$ cat src/rtl/pll_ctrl_pkg.sv
// Shared types and constants for the rPLL reconfiguration controller.
// Divider selects are stored already encoded for the rPLL dynamic ports.
package pll_ctrl_pkg;

  localparam int DIV_W = 6;

  typedef enum logic [2:0] {
    RESET_HOLD,
    WAIT_LOCK,
    STABLE,
    RUN,
    FAULT
  } pll_state_t;

  // The rPLL dynamic select ports take (64 - divide factor).
  function automatic logic [DIV_W-1:0] rpll_enc(input int unsigned div);
    return DIV_W'((1 << DIV_W) - div);
  endfunction

  // 27 MHz * 28 / 9 = 84 MHz, VCO 672 MHz with output divide 8.
  localparam logic [DIV_W-1:0] PLAN84_IDSEL  = rpll_enc(9);
  localparam logic [DIV_W-1:0] PLAN84_FBDSEL = rpll_enc(28);
  localparam logic [DIV_W-1:0] PLAN84_ODSEL  = rpll_enc(8);

  // 27 MHz * 55 / 6 = 247.5 MHz (nearest to 248), VCO 990 MHz with output divide 4.
  localparam logic [DIV_W-1:0] PLAN248_IDSEL  = rpll_enc(6);
  localparam logic [DIV_W-1:0] PLAN248_FBDSEL = rpll_enc(55);
  localparam logic [DIV_W-1:0] PLAN248_ODSEL  = rpll_enc(4);

endpackage

$ cat src/rtl/pll_reconfig_ctrl_sync_2ff.sv
// Generic two-flop synchronizer for bringing asynchronous levels into clk.
module sync_2ff #(
  parameter int               WIDTH   = 1,
  parameter logic [WIDTH-1:0] RST_VAL = '0
) (
  input  logic             clk,
  input  logic             rst,
  input  logic [WIDTH-1:0] d,
  output logic [WIDTH-1:0] q
);

  logic [WIDTH-1:0] meta;

  always_ff @(posedge clk) begin
    if (rst) begin
      meta <= RST_VAL;
      q    <= RST_VAL;
    end else begin
      meta <= d;
      q    <= meta;
    end
  end

endmodule

$ cat src/rtl/pll_reconfig_ctrl.sv
// rPLL bring-up, lock supervision and divider reconfiguration controller.
// Downstream logic may only use the PLL output clock while clk_en is high.
module pll_reconfig_ctrl #(
  parameter int               DIV_W         = pll_ctrl_pkg::DIV_W,
  parameter int               RST_CYCLES    = 16,
  parameter int               LOCK_TIMEOUT  = 27000,
  parameter int               STABLE_CYCLES = 256,
  parameter int               MAX_RETRIES   = 3,
  parameter logic [DIV_W-1:0] INIT_IDSEL    = '0,
  parameter logic [DIV_W-1:0] INIT_FBDSEL   = '0,
  parameter logic [DIV_W-1:0] INIT_ODSEL    = '0
) (
  input  logic             clk,
  input  logic             rst,
  input  logic             cfg_valid,
  output logic             cfg_ready,
  input  logic [DIV_W-1:0] cfg_idsel,
  input  logic [DIV_W-1:0] cfg_fbdsel,
  input  logic [DIV_W-1:0] cfg_odsel,
  input  logic             fault_clr,
  input  logic             pll_lock,
  output logic             pll_reset,
  output logic [DIV_W-1:0] pll_idsel,
  output logic [DIV_W-1:0] pll_fbdsel,
  output logic [DIV_W-1:0] pll_odsel,
  output logic             clk_en,
  output logic             busy,
  output logic             fault,
  output logic [1:0]       retry_cnt,
  output logic [7:0]       lock_loss_cnt
);
  import pll_ctrl_pkg::*;

  localparam int TMR_MAX = (LOCK_TIMEOUT > RST_CYCLES) ? LOCK_TIMEOUT : RST_CYCLES;
  localparam int TMR_W   = (TMR_MAX > 1) ? $clog2(TMR_MAX) : 1;
  localparam int STB_W   = (STABLE_CYCLES > 1) ? $clog2(STABLE_CYCLES) : 1;

  localparam logic [TMR_W-1:0] RST_LAST  = TMR_W'(RST_CYCLES - 1);
  localparam logic [TMR_W-1:0] TO_LAST   = TMR_W'(LOCK_TIMEOUT - 1);
  localparam logic [STB_W-1:0] STB_LAST  = STB_W'(STABLE_CYCLES - 1);
  localparam logic [1:0]       RETRY_MAX = 2'(MAX_RETRIES);

  pll_state_t       state, state_next;
  logic [TMR_W-1:0] timer, timer_next;
  logic [STB_W-1:0] stable_cnt, stable_next;
  logic [1:0]       retry_next;
  logic [7:0]       loss_next;
  logic             load_sel;
  logic             handshake;
  logic             lock_s;

  sync_2ff #(.WIDTH(1), .RST_VAL(1'b0)) u_lock_sync (
    .clk (clk),
    .rst (rst),
    .d   (pll_lock),
    .q   (lock_s)
  );

  // Handshake: a divider set transfers on any cycle where cfg_valid and
  // cfg_ready are both high; cfg_ready depends only on state, never on cfg_valid.
  assign cfg_ready = (state == RUN) || (state == FAULT);
  assign handshake = cfg_valid && cfg_ready;

  always_comb begin
    state_next  = state;
    timer_next  = timer + TMR_W'(1);
    stable_next = stable_cnt;
    retry_next  = retry_cnt;
    loss_next   = lock_loss_cnt;
    load_sel    = 1'b0;
    unique case (state)
      RESET_HOLD: begin
        if (timer == RST_LAST) begin
          state_next = WAIT_LOCK;
          timer_next = '0;
        end
      end
      WAIT_LOCK: begin
        if (lock_s) begin
          state_next  = STABLE;
          stable_next = '0;
          timer_next  = '0;
        end else if (timer == TO_LAST) begin
          timer_next = '0;
          if (retry_cnt < RETRY_MAX) begin
            retry_next = retry_cnt + 2'd1;
            state_next = RESET_HOLD;
          end else begin
            state_next = FAULT;
          end
        end
      end
      STABLE: begin
        timer_next = '0;
        if (!lock_s) begin
          state_next = WAIT_LOCK;
        end else if (stable_cnt == STB_LAST) begin
          state_next = RUN;
          retry_next = '0;
        end else begin
          stable_next = stable_cnt + STB_W'(1);
        end
      end
      RUN: begin
        timer_next = '0;
        load_sel   = handshake;
        // A config request and a lock loss on the same cycle share one re-lock.
        if (!lock_s && (lock_loss_cnt != 8'hFF)) loss_next = lock_loss_cnt + 8'd1;
        if (handshake || !lock_s) state_next = RESET_HOLD;
      end
      FAULT: begin
        timer_next = '0;
        load_sel   = handshake;
        if (handshake || fault_clr) begin
          retry_next = '0;
          state_next = RESET_HOLD;
        end
      end
      default: begin
        timer_next = '0;
        state_next = RESET_HOLD;
      end
    endcase
  end

  always_ff @(posedge clk) begin
    if (rst) begin
      state         <= RESET_HOLD;
      timer         <= '0;
      stable_cnt    <= '0;
      retry_cnt     <= '0;
      lock_loss_cnt <= '0;
      pll_reset     <= 1'b1;
      clk_en        <= 1'b0;
      busy          <= 1'b1;
      fault         <= 1'b0;
      pll_idsel     <= INIT_IDSEL;
      pll_fbdsel    <= INIT_FBDSEL;
      pll_odsel     <= INIT_ODSEL;
    end else begin
      state         <= state_next;
      timer         <= timer_next;
      stable_cnt    <= stable_next;
      retry_cnt     <= retry_next;
      lock_loss_cnt <= loss_next;
      // Outputs follow the next state so they line up with the state register.
      pll_reset     <= (state_next == RESET_HOLD) || (state_next == FAULT);
      clk_en        <= (state_next == RUN);
      busy          <= state_next inside {RESET_HOLD, WAIT_LOCK, STABLE};
      fault         <= (state_next == FAULT);
      if (load_sel) begin
        pll_idsel  <= cfg_idsel;
        pll_fbdsel <= cfg_fbdsel;
        pll_odsel  <= cfg_odsel;
      end
    end
  end

endmodule

$ cat config.mk
export PLATFORM = asap7
export DESIGN_NAME = pll_reconfig_ctrl
export DESIGN_NICKNAME = d
export VERILOG_FILES = /design/src/rtl/pll_ctrl_pkg.sv /design/src/rtl/pll_reconfig_ctrl_sync_2ff.sv /design/src/rtl/pll_reconfig_ctrl.sv
export SDC_FILE = /design/constraint.sdc
export NUM_CORES = 1
export LEC_CHECK = 0
export BUFFER_PORTS_ARGS = -buffer_cell BUFx2_ASAP7_75t_R
export CORE_MARGIN = 2.5
export CORE_UTILIZATION = 25
export CORNER = BC
export DETAILED_ROUTE_END_ITERATION = 12
export PLACE_DENSITY = 0.52
export SLEW_MARGIN = 40
export SYNTH_ARGS = -nofsm -noshare
export SYNTH_HDL_FRONTEND = slang
export SYNTH_SLANG_ARGS = --single-unit
$ cat constraint.sdc
# times in ps, capacitances in fF
create_clock -name clk -period 260 [get_ports clk]
set_input_delay 13 -clock clk [delete_from_list [all_inputs] [get_ports clk]]
set_output_delay 13 -clock clk [all_outputs]
set_load 10 [all_outputs]
==> flow_metrics.py, run 1 <==
metrics = {
    "outcome": {
        "status": "finished, final reports clean",
    },
    "power": {
        "switchingPower_mw": 0.151,
        "p_sw_frac": 0.219,
        "seqPwrFrac": 0.502,
        "total_power_mw": 0.691,
        "combPwrFrac": 0.054,
        "power_frac_clock": 0.445,
        "p_int_mw": 0.539,
        "cellLeakagePower_nw": 31.9,
        "vdd_drop_max_uv": 2860,
        "p_per_area_nw_per_um2": 13400,
    },
    "detailed_routing": {
        "drtIter0Drc": 90,
        "wl_m2_um": 438,
        "avgRoutedWirePerCell_um": 1.81,
        "drc": 0,
        "final_antenna_net_count": 0,
        "num_vias": 3028,
        "drt_first_pass_iters": 2,
        "m4_length_um": 89,
        "drt_wl_total_um": 920,
        "wl_m3_um": 370,
        "viasPerCell": 5.96,
    },
    "finish": {
        "diodes": 0,
        "utilization": 0.329,
        "fin_cells": 508,
        "area_delta_synth_final_pct": 28.3,
        "drive_gt1_frac": 0.423,
        "final_area_sq_um": 51.5,
        "final_nets": 434,
        "fill_cells": 764,
    },
    "clock_network": {
        "cts_max_path_buffers": 2,
        "cts_hold_buf": 41,
        "clk_pin_slew_ps": 16,
        "cts_setup_buffers": 0,
        "clkLatencyLatePin_ps": 47,
        "cts_tree": "done",
        "h-tree-depth": 3,
        "cts_buffers": 9,
        "cts_sinks": 59,
        "cts_resized": 0,
        "cts_root_buffer": "BUFx4",
    },
    "synth": {
        "ys.flop_type": "DFFHQNx1",
        "ys_seq_area_frac": 0.429,
        "ys_warn_count": 1,
        "syn-num-nets": 332,
        "netlist_area_sq_um": 40.1,
        "synth_area_leaders": "DFFHQNx1, NAND2x1, OA211x2",
        "netlist_instances": 309,
        "yosysTopAreaCellShare": 0.429,
        "ys_ff_latch": 59,
        "syn_avg_cell_area_sq_um": 0.130,
        "yosysTopAreaCell": "DFFHQNx1",
        "synth.most_common_cell": "DFFHQNx1",
        "async_reset_ff_frac": 0,
        "yosys-top-cells-count": "DFFHQNx1, INVx1, NAND2x1",
        "synth.distinct_cells": 32,
    },
    "worst_setup_path": {
        "cp.arrival_ps": 258,
        "end_kind": "register",
        "crit_family": "simple AND/OR/NAND/NOR gates",
        "path_max_fanout": 6,
        "critPathLaunchType": "register",
        "cpMostUsedCell": "OR5x1",
        "crit_required_ps": 299,
        "path_buf_inv": 0,
        "slowest_delay_ps": 51,
        "cp_slowest_cell": "DFFHQNx1",
        "path_cells": "OR4x2 -> OR5x1 -> OR5x1 -> XOR2x2 -> AND2x4",
        "worstSetupPathType": "register to register",
    },
    "timing": {
        "drv_slew": 0,
        "rsz0062_at_grt": "false",
        "finalHoldViolations": 0,
        "setup_tns_ps": 0,
        "worst_pin_slew_ps": 77.4,
        "finalCritPeriodShare": 0.841,
        "setup-violations-final": 0,
        "fin_ws_ps": 41.2,
        "min_period_ps": 219,
        "fmax_mhz": 4570,
        "whs_ps": 3.51,
        "max_slew_margin": 0.758,
        "finalClockSkew_ps": 3.15,
    },
    "placed_design": {
        "port_buffers": 55,
        "placed_cells": 450,
        "gp_congestion": 0.535,
        "detailedPlace.worstSlack_ps": 38.5,
        "post-dp-hpwl_um": 666,
        "placed_area_sq_um": 46.5,
    },
    "global_route": {
        "overflow": 0,
        "grt_max_degree": 25,
        "grt_use_total": 0.0367,
        "grt_pass1_vias": 2903,
        "grt_pass1_wl_mm": 1.48,
    },
    "floorplan": {
        "start_util": 0.257,
        "die_area_sq_um": 312,
        "row_count": 46,
        "die_w_um": 17.7,
        "fp.coreArea_sq_um": 156,
        "die_y_um": 17.7,
        "num_io_pins": 56,
    },
    "min_path": {
        "hold_path_class": "input port to register",
    },
    "job": {
        "maxCapViolCount": 0,
    },
}
[path summary, 6_finish.rpt]
check,cells past startpoint,to,slack (ps),start
worst min-delay path,3,u_lock_sync.q$_SDFF_PP0_,4,rst
worst min register to register,1,u_lock_sync.q$_SDFF_PP0_,34,u_lock_sync.meta$_SDFF_PP0_
worst max-delay path,5,timer[14]$_SDFF_PP0_,41,timer[1]$_SDFF_PP0_
worst max register to register,5,timer[14]$_SDFF_PP0_,41,timer[1]$_SDFF_PP0_
[routing by layer]
layer | vias up | share of wire | global-route usage
M7 | - | 0 | 0
M6 | 0 | 0 | 0
M5 | 0 | 0.024 | 0.0113
M4 | 25 | 0.097 | 0.0214
M3 | 154 | 0.40 | 0.0578
M2 | 1586 | 0.48 | 0.0905
M1 | 1263 | - | -
[sequential cells by signal, summed over array words and instances, names as in the netlist]
signal            flops
stable_cnt            8
retry_cnt             2
pll_reset             1
lock_loss_cnt         8
state                 2
clk_en                1
pll_idsel             6
u_lock_sync.meta      1
fault                 1
timer                15
pll_fbdsel            6
busy                  1
u_lock_sync.q         1
pll_odsel             6
[kinds of logic (layout without fill, tap and decap cells)]
kind of cell	count (synthesis)	count (layout)	share of synthesized area
buffers and inverters	58	165	0.0745
DFF	59	59	0.429
AOI/OAI and AO/OA	55	55	0.163
and+or+nand+nor	129	129	0.302
xor gates and xnor gates	8	8	0.0320
[worst reg2reg max path, stage delays in order (launching register included)]
cell and delay (ps):
DFFHQNx1 51, OR4x2 44, OR5x1 38, OR5x1 38
XOR2x2 27, AND2x4 13
[power groups by stage]
stage / logic, mW / clock network [mW] / registers (mW)
finish: 0.0370 / 0.307 / 0.347
global route: 0.0389 / 0.326 / 0.346
CTS: 0.0367 / 0.313 / 0.347
detailed placement: 0.0228 / 0 / 0.359
global placement: 0.0228 / 0 / 0.359
floorplan: 0.0140 / 0 / 0.358
[layout make-up]
| cell class | count | area, sq um | share of cell area |
|---|---|---|---|
| Clock buffer | 14 | 1.76 | 0.0343 |
| Clock inverter | 2 | 0.175 | 0.00340 |
| Inverter | 45 | 1.97 | 0.0382 |
| Multi-Input combinational cell | 192 | 19.9 | 0.387 |
| Sequential cell | 59 | 17.2 | 0.334 |
| Tap cell | 92 | 2.68 | 0.0521 |
| Timing Repair Buffer | 104 | 7.74 | 0.150 |
[cells in the final DEF, fill, tap and decap left out, drive strengths merged, types with 8 or more instances in the layout]
cell type and count:
OA21 8, OR3 12, BUF 118, NAND2 33
OA211 22, AND3 25, AND2 10, OR5 10
DFFHQN 59, NOR2 18, INV 47
(Power assumes the default switching activity.)
==> inputs of run 2 (changes only) <==
- clock period: 260 -> 220 ps (I/O delays scaled with it)
==> run 2 against run 1 <==
Core utilization grew 0.96 points. Cell count grew 2.6%. First-iteration DRC count shrank 49%. Critical path depth grew 1. Largest power group is now the clock network. Count of clock-buffer cells in the layout grew 1. Global-route usage is essentially flat. Largest cell class unchanged. Design area grew 2.9%.
==> flow_metrics.py, run 2 (synthesis gave the netlist of run 1 again) <==
metrics = {
    "power": {
        "vdd_drop_max_uv": 5260,
        "p_per_area_nw_per_um2": 16600,
        "cellLeakagePower_nw": 33.9,
    },
    "finish": {
        "layout_common_cells": "BUFx2, DFFHQNx1, INVx1",
        "utilization": 0.339,
        "seq_area_sq_um": 17.2,
        "multi_input_area_sq_um": 19.9,
        "drive_gt1_frac": 0.443,
        "final_nets": 447,
        "area_delta_synth_final_pct": 32.0,
        "mostFrequentLayoutCell": "BUFx2",
        "diodes": 0,
        "fill_cells": 721,
        "final_area_sq_um": 53.0,
        "largest-register": "timer",
        "top_regs": "timer x15, lock_loss_cnt x8, stable_cnt x8",
        "largest_reg_flops": 15,
    },
    "global_route": {
        "grt_pass1_wl_mm": 1.47,
        "m4_usage": 0.0208,
        "grt_use_total": 0.0366,
        "use_m2": 0.0921,
        "grt_pass1_vias": 2858,
        "m3_usage": 0.0557,
        "grt_max_degree": 37,
        "gr-max-usage-layer": "M2",
        "overflow": 0,
    },
    "floorplan": {
        "fp.coreArea_sq_um": 156,
        "start_util": 0.257,
        "die_area_sq_um": 312,
        "num_io_pins": 56,
        "die_w_um": 17.7,
        "row_count": 46,
        "die_y_um": 17.7,
    },
    "detailed_routing": {
        "drt_wl_total_um": 924,
        "viasPerCell": 5.92,
        "num_vias": 3082,
        "final_antenna_net_count": 0,
        "avgRoutedWirePerCell_um": 1.77,
        "drc": 0,
        "drt_first_pass_iters": 4,
        "drtIter0Drc": 46,
    },
    "clock_network": {
        "cts_max_path_buffers": 2,
        "cts_root_buffer": "BUFx4",
        "h-tree-depth": 3,
        "clk_pin_slew_ps": 16,
        "cts_sinks": 59,
        "clkLatencyLatePin_ps": 46,
        "cts_buffers": 9,
        "cts_tree": "done",
    },
    "worst_setup_path": {
        "path_cells": "OR4x2 -> OR5x1 -> BUFx3 -> OR4x1 -> NAND2x1 -> AND3x1",
        "path_max_fanout": 4,
        "end_kind": "register",
        "worstSetupPathType": "register to register",
        "cp.arrival_ps": 240,
        "crit_required_ps": 259,
        "critPathLaunchType": "register",
        "slowest_delay_ps": 43,
        "cp_slowest_cell": "DFFHQNx1",
    },
    "placed_design": {
        "post-dp-hpwl_um": 680,
        "placed_area_sq_um": 47.5,
        "port_buffers": 55,
        "gp_congestion": 0.536,
    },
    "timing": {
        "fmax_mhz": 4970,
        "rsz0062_at_grt": "false",
        "min_period_ps": 201,
        "max_slew_margin": 0.830,
        "setup-violations-final": 0,
        "drv_slew": 0,
        "worst_pin_slew_ps": 54.5,
        "finalClockSkew_ps": 2.49,
        "finalHoldViolations": 0,
        "finalCritPeriodShare": 0.915,
        "whs_ps": 7.12,
    },
    "min_path": {
        "hold_path_class": "input port to register",
    },
    "job": {
        "maxCapViolCount": 0,
    },
    "outcome": {
        "status": "finished, final reports clean",
    },
}
-- run 2: changes by cell type in the layout (fill, tap and decap cells not counted) --
cell,change
INVx5,-1
BUFx3,+11
BUFx4f,+1
DFFHQNx2,+1
BUFx24,+1
BUFx2,+1
DFFHQNx1,-1
-- run 2: metal layers --
metal,vias to the layer above,routed length [um]
M1,1289,-
M2,1630,465
M3,139,366
M4,24,70
M5,0,21
M6,0,0
M7,-,0
-- run 2: layout make-up --
class | count | share of cell area
Sequential cell | 59 | 0.325
Multi-Input combinational cell | 192 | 0.376
Timing Repair Buffer | 117 | 0.167
Clock inverter | 1 | 0.00138
Clock buffer | 15 | 0.0424
Inverter | 45 | 0.0371
Tap cell | 92 | 0.0506
-- run 2: through the flow --
stage | power (mW) | setup TNS, ps | setup WS [ps] | std cells
floorplan | 0.440 | -1.08 | -1.08 | 309
global placement | 0.453 | 0 | 15.5 | 461
detailed placement | 0.453 | 0 | 14.7 | 461
CTS | 0.887 | 0 | 18.5 | 521
global route | 0.903 | 0 | 13.4 | 521
finish | 0.880 | 0 | 18.7 | 521
-- run 2: power by group --
part	leakage (nW)	internal [mW]	switching, mW	total (mW)
Clock	2.01	0.268	0.156	0.423
Combinational	22.3	0.0279	0.0202	0.0481
Sequential	9.68	0.407	0.00182	0.408
-- run 2: path summary, 6_finish.rpt --
path	to	startpoint	cells past startpoint	slack [ps]
worst max-delay path	timer[13]$_SDFF_PP0_	timer[3]$_SDFF_PP0_	6	19
worst min-delay path	pll_odsel[2]$_SDFFE_PP0P_	cfg_odsel[2]	4	7
worst max register to register	timer[13]$_SDFF_PP0_	timer[3]$_SDFF_PP0_	6	19
worst min register to register	u_lock_sync.q$_SDFF_PP0_	u_lock_sync.meta$_SDFF_PP0_	1	33
-- run 2: what timing repair did --
action                                 CTS  global route
setup buffers                            0             0
endpoints found under the hold margin   29             0
hold buffers                            44             0
gates resized for setup                  0             0
-- run 2: worst max-delay path: cells and delay by family, from the launching register on --
family,cells,cell delay (ps)
flops,1,43
simple gates,5,131
buf+inv,1,19
==> inputs of run 3 (changes only) <==
- CORE_UTILIZATION: 25 -> 40
- PLACE_DENSITY: 0.52 -> 0.7
==> run 3 against run 2 <==
Flip-flop and latch count stayed put. Non-clock buffer count is the same. Critical path type is now register to output pin. First-iteration DRC count increased by 13%.
==> flow_metrics.py, run 3 (synthesis gave the netlist of run 1 again) <==
metrics = {
    "power": {
        "cellLeakagePower_nw": 33.6,
        "seqPwrFrac": 0.493,
        "p_sw_frac": 0.242,
        "vdd_drop_max_uv": 7180,
        "combPwrFrac": 0.058,
        "switchingPower_mw": 0.199,
        "p_per_area_nw_per_um2": 15800,
        "power_frac_clock": 0.449,
        "p_int_mw": 0.624,
    },
    "timing": {
        "drv_slew": 0,
        "worst_pin_slew_ps": 48.2,
        "min_period_ps": 210,
        "max_slew_margin": 0.849,
        "finalHoldViolations": 0,
        "finalCritPeriodShare": 0.955,
        "fin_ws_ps": 9.87,
        "rsz0062_at_grt": "false",
        "fmax_mhz": 4760,
        "finalClockSkew_ps": 3.92,
        "setup_tns_ps": 0,
        "setup-violations-final": 0,
    },
    "placed_design": {
        "gp_congestion": 0.540,
        "placed_area_sq_um": 46.9,
        "port_buffers": 55,
        "detailedPlace.worstSlack_ps": 17.3,
        "post-dp-hpwl_um": 622,
        "placed_cells": 441,
    },
    "detailed_routing": {
        "final_antenna_net_count": 0,
        "drt_first_pass_iters": 3,
        "num_vias": 3141,
        "wl_m2_um": 392,
        "avgRoutedWirePerCell_um": 1.74,
        "viasPerCell": 6.27,
        "drc": 0,
        "drt_wl_total_um": 870,
        "wl_m3_um": 382,
        "m4_length_um": 58,
        "drtIter0Drc": 52,
    },
    "floorplan": {
        "die_w_um": 15.0,
        "num_io_pins": 56,
        "start_util": 0.416,
        "die_area_sq_um": 226,
        "row_count": 36,
        "fp.coreArea_sq_um": 96.6,
        "die_y_um": 15.0,
    },
    "finish": {
        "final_nets": 447,
        "mostFrequentLayoutCell": "BUFx2",
        "final_area_sq_um": 52.1,
        "area_delta_synth_final_pct": 29.7,
        "largest_reg_flops": 15,
        "fill_cells": 513,
        "diodes": 0,
        "drive_gt1_frac": 0.443,
        "fin_cells": 501,
        "layout_common_cells": "BUFx2, DFFHQNx1, INVx1",
        "top_regs": "timer x15, lock_loss_cnt x8, stable_cnt x8",
        "largest-register": "timer",
    },
    "clock_network": {
        "cts_hold_buf": 44,
        "cts_setup_buffers": 0,
        "cts_root_buffer": "BUFx2",
        "h-tree-depth": 3,
        "cts_buffers": 9,
        "clkLatencyLatePin_ps": 46,
        "cts_resized": 0,
        "clk_pin_slew_ps": 28,
        "cts_sinks": 59,
        "cts_max_path_buffers": 2,
        "cts_tree": "done",
    },
    "global_route": {
        "grt_max_degree": 26,
        "grt_pass1_wl_mm": 1.37,
        "grt_use_total": 0.0457,
        "grt_pass1_vias": 2909,
        "overflow": 0,
    },
    "job": {
        "maxCapViolCount": 0,
    },
    "worst_setup_path": {
        "path_max_fanout": 8,
        "end_kind": "output pin",
        "cp.arrival_ps": 199,
        "worstSetupPathType": "register to output pin",
        "crit_required_ps": 209,
        "critPathLaunchType": "register",
    },
    "min_path": {
        "hold_path_class": "input port to register",
    },
    "outcome": {
        "status": "finished, final reports clean",
    },
}
==> run 3: cell types whose count changed in the layout (fill, tap and decap cells not counted), sizes merged <==
cell  delta
BUF      -4
INV      +4
==> run 3: per-stage QoR <==
step	hold slack [ps]	power [mW]	utilization
2_1_floorplan	13.2	0.440	-
3_3_place_gp	25.2	0.453	0.485
3_5_place_dp	25.3	0.453	0.485
4_1_cts	3.93	0.827	0.539
5_1_grt	2.11	0.845	0.539
6_report	5.62	0.823	0.539
==> run 3: critical path, stage by stage (launching register included) <==
cell	delay [ps]
DFFHQNx1	57
INVx1	26
AND3x1	25
OR2x2	17
BUFx2	24
==> run 3: area by class of cell <==
cell class,count,area [sq um],area share
Multi-Input combinational cell,192,19.9,0.383
Tap cell,72,2.10,0.0403
Clock buffer,11,1.53,0.0294
Timing Repair Buffer,117,8.85,0.170
Inverter,45,1.97,0.0378
Sequential cell,59,17.2,0.331
Clock inverter,5,0.467,0.00896
==> run 3: worst paths after layout <==
kind | startpoint | endpoint | slack, ps | cells after the start
worst max-delay path | fault$_SDFF_PP0_ | cfg_ready | 10 | 4
worst min-delay path | cfg_odsel[2] | pll_odsel[2]$_SDFFE_PP0P_ | 6 | 4
worst max register to register | fault$_SDFF_PP0_ | pll_idsel[1]$_SDFFE_PP0P_ | 17 | 6
worst min register to register | u_lock_sync.meta$_SDFF_PP0_ | u_lock_sync.q$_SDFF_PP0_ | 35 | 1
==> run 3: metal layers <==
metal / track usage / up-vias / share of wire
M7: 0 / - / 0
M6: 0 / 0 / 0
M5: 0.0195 / 0 / 0.043
M4: 0.0152 / 36 / 0.067
M3: 0.0815 / 134 / 0.44
M2: 0.108 / 1682 / 0.45
M1: - / 1289 / -
==> run 3: power groups by stage <==
stage	clock network [mW]	registers [mW]	logic, mW
final	0.369	0.406	0.0479
after global routing	0.388	0.407	0.0500
after CTS	0.373	0.406	0.0476
after detailed placement	0	0.423	0.0304
after global placement	0	0.423	0.0303
after floorplan	0	0.424	0.0165
